## config.mk

```make
export PLATFORM = asap7
export DESIGN_NAME = load_store_unit_flat
export DESIGN_NICKNAME = d
export VERILOG_FILES = /design/src/rtl/lsu_pkg.sv /design/src/rtl/lsu_if.sv /design/src/rtl/lsu_lane.sv /design/src/rtl/load_store_unit.sv /design/src/flat_wrapper.sv
export SDC_FILE = /design/constraint.sdc
export NUM_CORES = 1
export LEC_CHECK = 0
export BUFFER_PORTS_ARGS = -buffer_cell BUFx2_ASAP7_75t_R
export CORE_AREA = 1 1 10.8 20.6
export CORNER = TC
export CTS_BUF_LIST = BUFx16f_ASAP7_75t_R
export CTS_CLUSTER_DIAMETER = 25
export DETAILED_ROUTE_END_ITERATION = 6
export DIE_AREA = 0 0 11.8 21.6
export PLACE_DENSITY = 0.86
export SLEW_MARGIN = 20
export SYNTH_ARGS = -nofsm -noshare
export SYNTH_HDL_FRONTEND = slang
export SYNTH_HIERARCHICAL = 1
export SYNTH_MINIMUM_KEEP_SIZE = 0
export SYNTH_SLANG_ARGS = --single-unit
```

## constraint.sdc

```tcl
# times in ps, capacitances in fF
create_clock -name clk -period 470 [get_ports clk]
set_clock_uncertainty 10 [all_clocks]
set_input_delay 94 -clock clk [delete_from_list [all_inputs] [get_ports clk]]
set_output_delay 94 -clock clk [all_outputs]
set_load 3 [all_outputs]
```

## src/rtl/lsu_pkg.sv

```systemverilog
// lsu_pkg: shared types and constants for the load/store unit.
//   lsu_size_t  - access size as encoded on req_size (3 folds to word)
//   lsu_state_t - FSM state, also exported on the debug port
//   *_W         - lane widths used for extraction/merge
//   norm_size() - maps the raw 2-bit size field onto lsu_size_t
package lsu_pkg;

  localparam int BYTE_W = 8;
  localparam int HALF_W = 16;
  localparam int WORD_W = 32;

  typedef enum logic [1:0] {
    SIZE_BYTE = 2'd0,
    SIZE_HALF = 2'd1,
    SIZE_WORD = 2'd2
  } lsu_size_t;

  typedef enum logic [2:0] {
    ST_IDLE  = 3'd0,
    ST_READ  = 3'd1,
    ST_RESP  = 3'd2,
    ST_MERGE = 3'd3,
    ST_WRITE = 3'd4
  } lsu_state_t;

  // Encoding 3 is not a distinct size; it behaves exactly like a word.
  function automatic lsu_size_t norm_size(input logic [1:0] s);
    lsu_size_t r;
    case (s)
      2'd0:    r = SIZE_BYTE;
      2'd1:    r = SIZE_HALF;
      default: r = SIZE_WORD;
    endcase
    return r;
  endfunction

endpackage

```

## src/rtl/lsu_if.sv

```systemverilog
// lsu_if: request/response channel between execute stage and the LSU.
//   master modport: execute stage (drives req_*, observes req_ready/rsp_*)
//   slave  modport: load_store_unit
// Handshake: a request transfers on a rising edge where req_valid and
// req_ready are both 1; req_ready is high only while the LSU is idle.
// rsp_valid is a single-cycle pulse; rsp_rdata/rsp_err are only
// meaningful while it is high.
interface lsu_if;

  logic        req_valid;
  logic        req_ready;
  logic        req_write;
  logic [1:0]  req_size;
  logic        req_unsigned;
  logic [31:0] req_addr;
  logic [31:0] req_wdata;
  logic        rsp_valid;
  logic [31:0] rsp_rdata;
  logic        rsp_err;

  modport master (
    output req_valid, req_write, req_size, req_unsigned, req_addr, req_wdata,
    input  req_ready, rsp_valid, rsp_rdata, rsp_err
  );

  modport slave (
    input  req_valid, req_write, req_size, req_unsigned, req_addr, req_wdata,
    output req_ready, rsp_valid, rsp_rdata, rsp_err
  );

endinterface

```

## src/rtl/lsu_lane.sv

```systemverilog
// lsu_lane: combinational lane logic for the load/store unit.
//   rd_word     in  word read from data memory
//   wdata       in  right-aligned store data
//   lane_addr   in  byte address bits [1:0]
//   size        in  access size
//   is_unsigned in  1 = zero-extend loads, 0 = sign-extend
//   ext_data    out extracted and extended load result
//   merged_word out rd_word with the addressed lane replaced by wdata
// Halves use only lane_addr[1]; words ignore lane_addr entirely.
module lsu_lane
  import lsu_pkg::*;
(
  input  logic [31:0] rd_word,
  input  logic [31:0] wdata,
  input  logic [1:0]  lane_addr,
  input  lsu_size_t   size,
  input  logic        is_unsigned,
  output logic [31:0] ext_data,
  output logic [31:0] merged_word
);

  logic [BYTE_W-1:0] byte_sel;
  logic [HALF_W-1:0] half_sel;
  logic              byte_sign;
  logic              half_sign;

  always_comb begin
    byte_sel    = rd_word[{lane_addr, 3'b000} +: BYTE_W];
    half_sel    = rd_word[{lane_addr[1], 4'b0000} +: HALF_W];
    byte_sign   = byte_sel[BYTE_W-1] & ~is_unsigned;
    half_sign   = half_sel[HALF_W-1] & ~is_unsigned;
    ext_data    = rd_word;
    merged_word = wdata;
    case (size)
      SIZE_BYTE: begin
        ext_data    = {{(WORD_W-BYTE_W){byte_sign}}, byte_sel};
        merged_word = rd_word;
        merged_word[{lane_addr, 3'b000} +: BYTE_W] = wdata[BYTE_W-1:0];
      end
      SIZE_HALF: begin
        ext_data    = {{(WORD_W-HALF_W){half_sign}}, half_sel};
        merged_word = rd_word;
        merged_word[{lane_addr[1], 4'b0000} +: HALF_W] = wdata[HALF_W-1:0];
      end
      default: begin
        ext_data    = rd_word;
        merged_word = wdata;
      end
    endcase
  end

endmodule

```

## src/rtl/load_store_unit.sv

```systemverilog
// load_store_unit: memory-access stage between execute and data memory.
// Accepts one load/store at a time, does sub-word stores as
// read-modify-write and returns extended load data with a 1-cycle pulse.
//   clk, rst          clock, asynchronous active-low reset
//   bus (lsu_if.slave) request/response channel
//   mem_read_addr     registered read address (1-cycle registered memory)
//   mem_read_data     read data, valid the cycle after the address edge
//   mem_write_*       registered write port; enable high only in WRITE
//   dbg_state         current FSM state
// Optional feature: define LSU_MISALIGN_CHECK_EN to reject misaligned
// halves/words with rsp_err instead of silently aligning them.
module load_store_unit
  import lsu_pkg::*;
#(
  parameter int ADDR_SIZE = 7
) (
  input  logic        clk,
  input  logic        rst,
  lsu_if.slave        bus,
  output logic [31:0] mem_read_addr,
  input  logic [31:0] mem_read_data,
  output logic [31:0] mem_write_addr,
  output logic [31:0] mem_write_data,
  output logic        mem_write_enable,
  output lsu_state_t  dbg_state
);

  lsu_state_t  state_q, state_d;
  logic        write_q, write_d;
  lsu_size_t   size_q, size_d;
  logic        unsigned_q, unsigned_d;
  logic [1:0]  lane_q, lane_d;
  logic [31:0] wdata_q, wdata_d;
  logic [31:0] rd_addr_q, rd_addr_d;
  logic [31:0] wr_addr_q, wr_addr_d;
  logic [31:0] wr_data_q, wr_data_d;
  logic        we_q, we_d;
  logic        rsp_valid_q, rsp_valid_d;
  logic [31:0] rsp_rdata_q, rsp_rdata_d;
  logic        rsp_err_q, rsp_err_d;

  lsu_size_t   req_size_n;
  logic        misalign;
  logic [31:0] ext_data;
  logic [31:0] merged_word;

  // Memory sees only addr[ADDR_SIZE:2], in place; every other bit is 0.
  function automatic logic [31:0] word_addr(input logic [31:0] a);
    logic [31:0] r;
    r = '0;
    r[ADDR_SIZE:2] = a[ADDR_SIZE:2];
    return r;
  endfunction

  assign req_size_n = norm_size(bus.req_size);

`ifdef LSU_MISALIGN_CHECK_EN
  assign misalign = ((req_size_n == SIZE_HALF) && bus.req_addr[0]) ||
                    ((req_size_n == SIZE_WORD) && (bus.req_addr[1:0] != 2'b00));
`else
  assign misalign = 1'b0;
`endif

  lsu_lane u_lane (
    .rd_word     (mem_read_data),
    .wdata       (wdata_q),
    .lane_addr   (lane_q),
    .size        (size_q),
    .is_unsigned (unsigned_q),
    .ext_data    (ext_data),
    .merged_word (merged_word)
  );

  always_comb begin
    state_d     = state_q;
    write_d     = write_q;
    size_d      = size_q;
    unsigned_d  = unsigned_q;
    lane_d      = lane_q;
    wdata_d     = wdata_q;
    rd_addr_d   = rd_addr_q;
    wr_addr_d   = wr_addr_q;
    wr_data_d   = wr_data_q;
    we_d        = 1'b0;
    rsp_valid_d = 1'b0;
    rsp_rdata_d = '0;
    rsp_err_d   = 1'b0;
    case (state_q)
      ST_IDLE: begin
        if (bus.req_valid) begin
          write_d    = bus.req_write;
          size_d     = req_size_n;
          unsigned_d = bus.req_unsigned;
          lane_d     = bus.req_addr[1:0];
          wdata_d    = bus.req_wdata;
          if (misalign) begin
            // Completes immediately with no memory traffic.
            rsp_valid_d = 1'b1;
            rsp_err_d   = 1'b1;
          end else if (bus.req_write && (req_size_n == SIZE_WORD)) begin
            wr_addr_d = word_addr(bus.req_addr);
            wr_data_d = bus.req_wdata;
            we_d      = 1'b1;
            state_d   = ST_WRITE;
          end else begin
            rd_addr_d = word_addr(bus.req_addr);
            state_d   = ST_READ;
          end
        end
      end
      ST_READ:  state_d = write_q ? ST_MERGE : ST_RESP;
      ST_RESP: begin
        rsp_valid_d = 1'b1;
        rsp_rdata_d = ext_data;
        state_d     = ST_IDLE;
      end
      ST_MERGE: begin
        // The RMW writes back to the word just read.
        wr_addr_d = rd_addr_q;
        wr_data_d = merged_word;
        we_d      = 1'b1;
        state_d   = ST_WRITE;
      end
      ST_WRITE: begin
        rsp_valid_d = 1'b1;
        state_d     = ST_IDLE;
      end
      default:  state_d = ST_IDLE;
    endcase
  end

  always_ff @(posedge clk or negedge rst) begin
    if (!rst) begin
      state_q     <= ST_IDLE;
      write_q     <= 1'b0;
      size_q      <= SIZE_BYTE;
      unsigned_q  <= 1'b0;
      lane_q      <= 2'b00;
      wdata_q     <= '0;
      rd_addr_q   <= '0;
      wr_addr_q   <= '0;
      wr_data_q   <= '0;
      we_q        <= 1'b0;
      rsp_valid_q <= 1'b0;
      rsp_rdata_q <= '0;
      rsp_err_q   <= 1'b0;
    end else begin
      state_q     <= state_d;
      write_q     <= write_d;
      size_q      <= size_d;
      unsigned_q  <= unsigned_d;
      lane_q      <= lane_d;
      wdata_q     <= wdata_d;
      rd_addr_q   <= rd_addr_d;
      wr_addr_q   <= wr_addr_d;
      wr_data_q   <= wr_data_d;
      we_q        <= we_d;
      rsp_valid_q <= rsp_valid_d;
      rsp_rdata_q <= rsp_rdata_d;
      rsp_err_q   <= rsp_err_d;
    end
  end

  assign bus.req_ready   = (state_q == ST_IDLE);
  assign bus.rsp_valid   = rsp_valid_q;
  assign bus.rsp_rdata   = rsp_rdata_q;
  assign bus.rsp_err     = rsp_err_q;
  assign mem_read_addr    = rd_addr_q;
  assign mem_write_addr   = wr_addr_q;
  assign mem_write_data   = wr_data_q;
  assign mem_write_enable = we_q;
  assign dbg_state        = state_q;

endmodule

```

## src/flat_wrapper.sv

```systemverilog
// flat-port wrapper written by rule: the top's interface ports become plain ports
module load_store_unit_flat import lsu_pkg::*;
#(
  parameter int ADDR_SIZE = 7
)
  (clk, rst, mem_read_addr, mem_read_data, mem_write_addr, mem_write_data, mem_write_enable, dbg_state, bus_req_valid, bus_req_write, bus_req_size, bus_req_unsigned, bus_req_addr, bus_req_wdata, bus_req_ready, bus_rsp_valid, bus_rsp_rdata, bus_rsp_err);
  lsu_if bus_i ();
  input  logic clk;
  input  logic rst;
  output logic [31:0] mem_read_addr;
  input  logic [31:0] mem_read_data;
  output logic [31:0] mem_write_addr;
  output logic [31:0] mem_write_data;
  output logic mem_write_enable;
  output lsu_state_t dbg_state;
  input wire logic [$bits(bus_i.req_valid)-1:0] bus_req_valid;
  input wire logic [$bits(bus_i.req_write)-1:0] bus_req_write;
  input wire logic [$bits(bus_i.req_size)-1:0] bus_req_size;
  input wire logic [$bits(bus_i.req_unsigned)-1:0] bus_req_unsigned;
  input wire logic [$bits(bus_i.req_addr)-1:0] bus_req_addr;
  input wire logic [$bits(bus_i.req_wdata)-1:0] bus_req_wdata;
  output wire logic [$bits(bus_i.req_ready)-1:0] bus_req_ready;
  output wire logic [$bits(bus_i.rsp_valid)-1:0] bus_rsp_valid;
  output wire logic [$bits(bus_i.rsp_rdata)-1:0] bus_rsp_rdata;
  output wire logic [$bits(bus_i.rsp_err)-1:0] bus_rsp_err;
  assign bus_i.req_valid = bus_req_valid;
  assign bus_i.req_write = bus_req_write;
  assign bus_i.req_size = bus_req_size;
  assign bus_i.req_unsigned = bus_req_unsigned;
  assign bus_i.req_addr = bus_req_addr;
  assign bus_i.req_wdata = bus_req_wdata;
  assign bus_req_ready = bus_i.req_ready;
  assign bus_rsp_valid = bus_i.rsp_valid;
  assign bus_rsp_rdata = bus_i.rsp_rdata;
  assign bus_rsp_err = bus_i.rsp_err;
  load_store_unit #(.ADDR_SIZE(ADDR_SIZE)) u_core (.clk(clk), .rst(rst), .bus(bus_i), .mem_read_addr(mem_read_addr), .mem_read_data(mem_read_data), .mem_write_addr(mem_write_addr), .mem_write_data(mem_write_data), .mem_write_enable(mem_write_enable), .dbg_state(dbg_state));
endmodule
```

# After elaboration in Yosys (flattened, before gate mapping)
# Index checks and enable logic that the tools add are counted.
[word_totals] input_bits=103 word_cells=62 reg_bits=145 output_inout_bits=135
[op_classes] shift=6 eq_ne=9 reduce_logical=9 add_sub_neg=2 muxes=20 n_bitwise=4
[op_table] op="$pmux 32 s2" count=4
[op_table] op="$mux 32" count=5
[op_table] op="$bwmux 32" count=2
[op_table] op="$shift 16x7->32 const A" count=1
[op_table] op="$shift 8x7->32 const A" count=1
[op_table] op="$shiftx 16x7->32" count=1
[op_table] op="$shiftx 32x6->16" count=1
[op_table] op="$shiftx 32x6->8" count=1
[op_table] op="$shiftx 8x7->32" count=1
[op_table] op="$neg 5->7" count=2
[op_table] op="$pmux 3 s3" count=1
[op_table] op="$eq 3x2->1 const B" count=2
[op_table] op="$mux 3" count=2
[op_table] op="$reduce_and 3->1" count=2
[op_table] op="$eq 2x1->1 const B" count=2
[op_table] op="$logic_not 2->1" count=2
[op_table] op="$mux 1" count=4
[op_table] op="$pmux 2 s2" count=1
[op_table] op="$eq 3x1->1 const B" count=1
[op_table] op="$eq 3x3->1 const B" count=1
[op_table] op="$logic_not 3->1" count=1
[op_table] op="$and 1x1->1" count=2
[op_table] op="$eq 2x2->1 const B" count=1
[op_table] op="$ne 2x1->1 const B" count=1
[op_table] op="other kinds (7)" count=8

# Logic depth before layout (Yosys ltp)
[logic_depth] depth_word=7 mapped_depth=10

# Modules after synthesis
# The synthesis kept the hierarchy.
[modules_own_cells] mod="load_store_unit" seq_area_each_um2=45.111 area_each_um2=84.491 cells_per_inst=622 instances=1
[modules_own_cells] mod="lsu_lane" seq_area_each_um2=0.000 area_each_um2=23.080 cells_per_inst=223 instances=1

# Worst setup path after synthesis
# No wires, ideal clock.
[synth_path] kind="register to register" startpoint="register u_core.size_q[1]" endpoint="register u_core.wr_data_q[16], in the netlist u_core/mem_write_data[16]" path_buffers=2 t_required_ps=451.6 path_stages_with_launch=11 path_slack_ps=151.5 setup_ps=8.4 arrival_time_ps=300.2 path_cell_list="DFFASRHQNx1 -> INVx1 -> BUFx6f -> INVx1 -> AND2x2 -> OA21x2 -> BUFx3 -> AO222x2 -> OR4x1 -> OA21x2 -> OA21x2"
[synth_via] elab_chain_len=3 elab_cells_between_ends=4 classes_between="eq/ne: 1; mux: 2; reduce/logical: 1"
[synth_lines] element="start: declaration" line="load_store_unit.sv:30" text="lsu_size_t size_q, size_d;"
[synth_lines] element="start signal: assignment" line="load_store_unit.sv:150" text="size_q <= size_d;"
[synth_lines] element="$eq 2x1->1 / $logic_not 2->1 (equally long branches)" line="lsu_lane.sv:34" text="case (size)"
[synth_lines] element="$pmux 32 s2 *" line="lsu_lane.sv:34"
[synth_lines] element="net u_core.merged_word[16]" line="load_store_unit.sv:45" text="logic [31:0] merged_word;"
[synth_lines] element="$pmux 32 s2 *" line="load_store_unit.sv:88" text="case (state_q)"
[synth_lines] element="end signal: assignment" line="load_store_unit.sv:156" text="wr_data_q <= wr_data_d;"
[synth_lines] element="end: declaration" line="load_store_unit.sv:36" text="logic [31:0] wr_data_q, wr_data_d;"
# The timed path passes the listed nets; every way through them passes the cells marked *.
# A chain may end at the register's enable or synchronous reset.

# Final worst setup path
[layout_path] startpoint="register u_core.size_q[1]" endpoint="register u_core.rsp_rdata_q[8], in the netlist u_core/bus.rsp_rdata[8]"
[layout_via] elab_chain_len=3 elab_cells_between_ends=4 classes_between="eq/ne: 1; mux: 2; reduce/logical: 1"
[layout_lines] element="$eq 2x1->1 / $logic_not 2->1 (equally long branches)" line="lsu_lane.sv:34"
[layout_lines] element="$pmux 32 s2 *" line="lsu_lane.sv:34"
[layout_lines] element="net u_core.ext_data[8]" line="load_store_unit.sv:44" text="logic [31:0] ext_data;"
[layout_lines] element="$mux 32 *" line="load_store_unit.sv:88"
[layout_lines] element="net u_core.rsp_rdata_d[8]" line="load_store_unit.sv:39" text="logic [31:0] rsp_rdata_q, rsp_rdata_d;"
[layout_lines] element="end signal: assignment" line="load_store_unit.sv:159" text="rsp_rdata_q <= rsp_rdata_d;"
[layout_lines] element="end: declaration" line="load_store_unit.sv:39"
# Marked as above.

==> impl_metrics.env <==
export IMPL_io_pins=238
export IMPL_timing_worst_slew_pin_value_ps=182
export IMPL_cts_resized=0
export IMPL_max_cap_violations=0
export IMPL_worst_ep_arrival_time_ps=430
export IMPL_critical_path_reg2reg_startpoint="u_core/size_q[1]$_DFFE_PN0P_"
export IMPL_worst_setup_path_start_kind="flip-flop"
export IMPL_dominant_cell_type_by_area_after_synthesis="DFFASRHQNx1_ASAP7_75t_R"
export IMPL_synth_cell_area_um2=108
export IMPL_report_final_hold_viol_count=0
export IMPL_placed_area_um2=123
export IMPL_core_rowCount=72
export IMPL_wl_per_cell_um=2.07
export IMPL_place_gp_congestion=0.560
export IMPL_synth_sequential_area_ratio_pct=41.9
export IMPL_netlist_area_leader_share_pct=41.9
export IMPL_max_clock_path_buffers=2
export IMPL_post_cts_hold_buffer_count=0
export IMPL_post_route_drc_count=0
export IMPL_cp_slowest_stage_delay_ps=62
export IMPL_clock_pin_slew_reported_for_the_worst_setup_and_hold_paths_after_clock_tree_synthesis_ps=11
export IMPL_fin_cells=1248
export IMPL_chipWidth_um=11.8
export IMPL_cts_tree="done"
export IMPL_path_class="flip-flop to flip-flop"
export IMPL_hold_class="input port to async pin"
export IMPL_postSynthCellCount=845
export IMPL_effective_utilization_at_floorplan_pct=56.6
export IMPL_core_area_um2=190
export IMPL_r2r_worst_path_cells=7
export IMPL_route_final_wire_length_um=2580
export IMPL_ctsHtreeMaxLevel=4
export IMPL_worstPathCellList="INVx1 -> BUFx3 -> NOR2x2 -> AND2x4 -> AO22x2 -> AO222x2 -> AND2x2"
export IMPL_antenna_violating_nets_post_route=0
export IMPL_count_of_buffer_and_inverter_cells_on_the_critical_path=2
export IMPL_grt_use_total_pct=12.5
export IMPL_timing_rr_end="u_core/bus.rsp_rdata[8]$_DFF_PN0_"
export IMPL_postSynthRegisterBits=119
export IMPL_yosysWarningCount=34
export IMPL_dieArea_um2=255
export IMPL_drt_pass1_iterations=4
export IMPL_route_detailed_vias_per_inst=6.72
export IMPL_max_slew_margin_rel_pct=43.0
export IMPL_setup_viol=0
export IMPL_floorplan_die_height_um=21.6
export IMPL_grt_max_degree=70
export IMPL_synthFlopType="DFFASRHQNx1_ASAP7_75t_R"
export IMPL_report_final_slew_viol_count=0
export IMPL_top_count_cell_post_synth="INVx1_ASAP7_75t_R"
export IMPL_power_per_cell_area_nw_per_um2=15500
export IMPL_clock_tree_root="BUFx16f_ASAP7_75t_R"
export IMPL_first_global_vias=7648
export IMPL_yosys_top_cells_count="INVx1_ASAP7_75t_R (133), DFFASRHQNx1_ASAP7_75t_R (119), AO21x1_ASAP7_75t_R (108)"
export IMPL_critPathSlowestCell="NOR2x2_ASAP7_75t_R"
export IMPL_syn_avg_cell_area_um2=0.127
export IMPL_clock_sinks=119
export IMPL_critical_path_peak_fanout=53
export IMPL_final_setup_tns_ps=0
export IMPL_timing_critical_path_max_delay_family="simple AND/OR/NAND/NOR gates"
export IMPL_finalCoreUtilization_pct=68.5
export IMPL_run_status="finished clean"
export IMPL_tritoncts_buffer_count=17
export IMPL_worst_ir_drop_vdd_v=0.00648
export IMPL_routed_via_count=8382
export IMPL_post_route_cells_drive_above_1_share_pct=39.4
export IMPL_finalInstanceArea_um2=130
export IMPL_cts_post_setup_buffers_inserted=0
export IMPL_placement_io_buffers=160
export IMPL_fin_nets=1194
export IMPL_dp_cells=1216
export IMPL_antenna_cells=0
export IMPL_finalCritPeriodShare_pct=82.8
export IMPL_area_grow_syn2layout_pct=21.1
export IMPL_final_period_minus_worst_setup_slack_ps=389
export IMPL_endpoint_kind="flip-flop"
export IMPL_async_reset_ff_share_pct=100
export IMPL_cellLeakagePower_nw=93.3
export IMPL_worst_skew_pair_latency_ps=61
export IMPL_setup_repair_after_global_routing_missed_its_margin="false"
export IMPL_crit_path_required_time_ps=511
export IMPL_grt_ovfl_total=0
export IMPL_post_dp_hpwl_um=1970
export IMPL_max_freq_mhz=2570
export IMPL_reg2reg_setup_slack_ps=81
export IMPL_top_cells_by_area_synth="DFFASRHQNx1_ASAP7_75t_R (42%), AO21x1_ASAP7_75t_R (8.8%), OA21x2_ASAP7_75t_R (8.0%)"
export IMPL_synth_cell_type_count=31
export IMPL_detail_route_iter0_violations=215
export IMPL_global_route_wire_length_before_repair_um=3960
[stage by stage]
step	setup slack [ps]	power [mW]	hold WS, ps
after CTS	85.7	2.01	44.2
after global placement	89.9	1.58	48.0
after detailed placement	88.5	1.59	48.4
after floorplan	151	1.45	46.0
final	80.9	2.01	42.8
after global routing	67.2	2.08	44.7
[layer usage]
layer  wire [µm]  GRT usage, %
M5           162          5.37
M6             0             0
M2           741          23.6
M3          1350          26.9
M4           332          5.17
M7             0             0
[state kept, by name (all words and copies together), names as in the netlist]
| signal | count |
|---|---|
| u_core/bus.rsp_valid | 1 |
| u_core/dbg_state | 3 |
| u_core/unsigned_q | 1 |
| u_core/wdata_q | 32 |
| u_core/lane_q | 2 |
| u_core/mem_write_enable | 1 |
| u_core/write_q | 1 |
| u_core/bus.rsp_rdata | 32 |
| u_core/mem_read_addr | 6 |
| u_core/mem_write_data | 32 |
| u_core/mem_write_addr | 6 |
| u_core/size_q | 2 |
[cells by family (layout without fill, tap and decap cells)]
logic type	Yosys count	after routing	share of synthesized area [%]
other	2	172	0.0813
DFF	119	119	41.9
xor gates and xnor gates	1	1	0.149
and+or+nand+nor	217	217	18.3
AOI/OAI and AO/OA	255	255	25.6
buffers and inverters	251	340	13.9
[worst reg2reg max path: stages, from the launching register on]
cell and delay (ps):
DFFASRHQNx1_ASAP7_75t_R 54, INVx1_ASAP7_75t_R 15, BUFx3_ASAP7_75t_R 61, NOR2x2_ASAP7_75t_R 64, AND2x4_ASAP7_75t_R 44, AO22x2_ASAP7_75t_R 56
AO222x2_ASAP7_75t_R 55, AND2x2_ASAP7_75t_R 22
[worst max-delay path by stage]
stage                                  from                               endpoint  slack, ps  depth (start not counted)
3_3_place_gp   u_core/size_q[1]$_DFFE_PN0P_     u_core/bus.rsp_rdata[13]$_DFF_PN0_         90                          7
2_1_floorplan  u_core/size_q[1]$_DFFE_PN0P_  u_core/mem_write_data[16]$_DFFE_PN0P_        151                         10
6_report       u_core/size_q[1]$_DFFE_PN0P_      u_core/bus.rsp_rdata[8]$_DFF_PN0_         81                          7
3_5_place_dp   u_core/size_q[1]$_DFFE_PN0P_     u_core/bus.rsp_rdata[12]$_DFF_PN0_         89                          7
5_1_grt        u_core/size_q[1]$_DFFE_PN0P_     u_core/bus.rsp_rdata[13]$_DFF_PN0_         67                          7
4_1_cts        u_core/size_q[1]$_DFFE_PN0P_     u_core/bus.rsp_rdata[12]$_DFF_PN0_         86                          7
[report_power, final]
group	leakage [nW]	switching [mW]	internal, mW
clock	10.2	0.158	0.261
sequential	20.2	0.0694	0.451
combinational	62.9	0.570	0.505
total	93.3	0.797	1.22
[cell usage in the layout, fill, tap and decap left out, types with 17 or more instances in the layout]
cell	netlist	layout
AND2x2_ASAP7_75t_R	94	94
NAND2x1_ASAP7_75t_R	38	38
TIELOx1_ASAP7_75t_R	1	53
TIEHIx1_ASAP7_75t_R	1	119
DFFASRHQNx1_ASAP7_75t_R	119	119
AO21x1_ASAP7_75t_R	108	108
BUFx2_ASAP7_75t_R	100	159
OR4x1_ASAP7_75t_R	38	38
INVx1_ASAP7_75t_R	133	133
AND3x1_ASAP7_75t_R	27	27
AO222x2_ASAP7_75t_R	32	32
OA21x2_ASAP7_75t_R	84	84
BUFx16f_ASAP7_75t_R	0	17
[cell type report]
class / instances / area [µm²]
fill: 1048 / 59.8
multi-input combinational: 473 / 47.4
sequential: 119 / 45.1
timing repair buffer: 174 / 13.1
tie: 172 / 7.52
inverter: 134 / 5.89
clock buffer: 17 / 5.45
tap: 144 / 4.20
clock inverter: 15 / 1.50
Note: power is estimated with default switching activity, not from simulation.
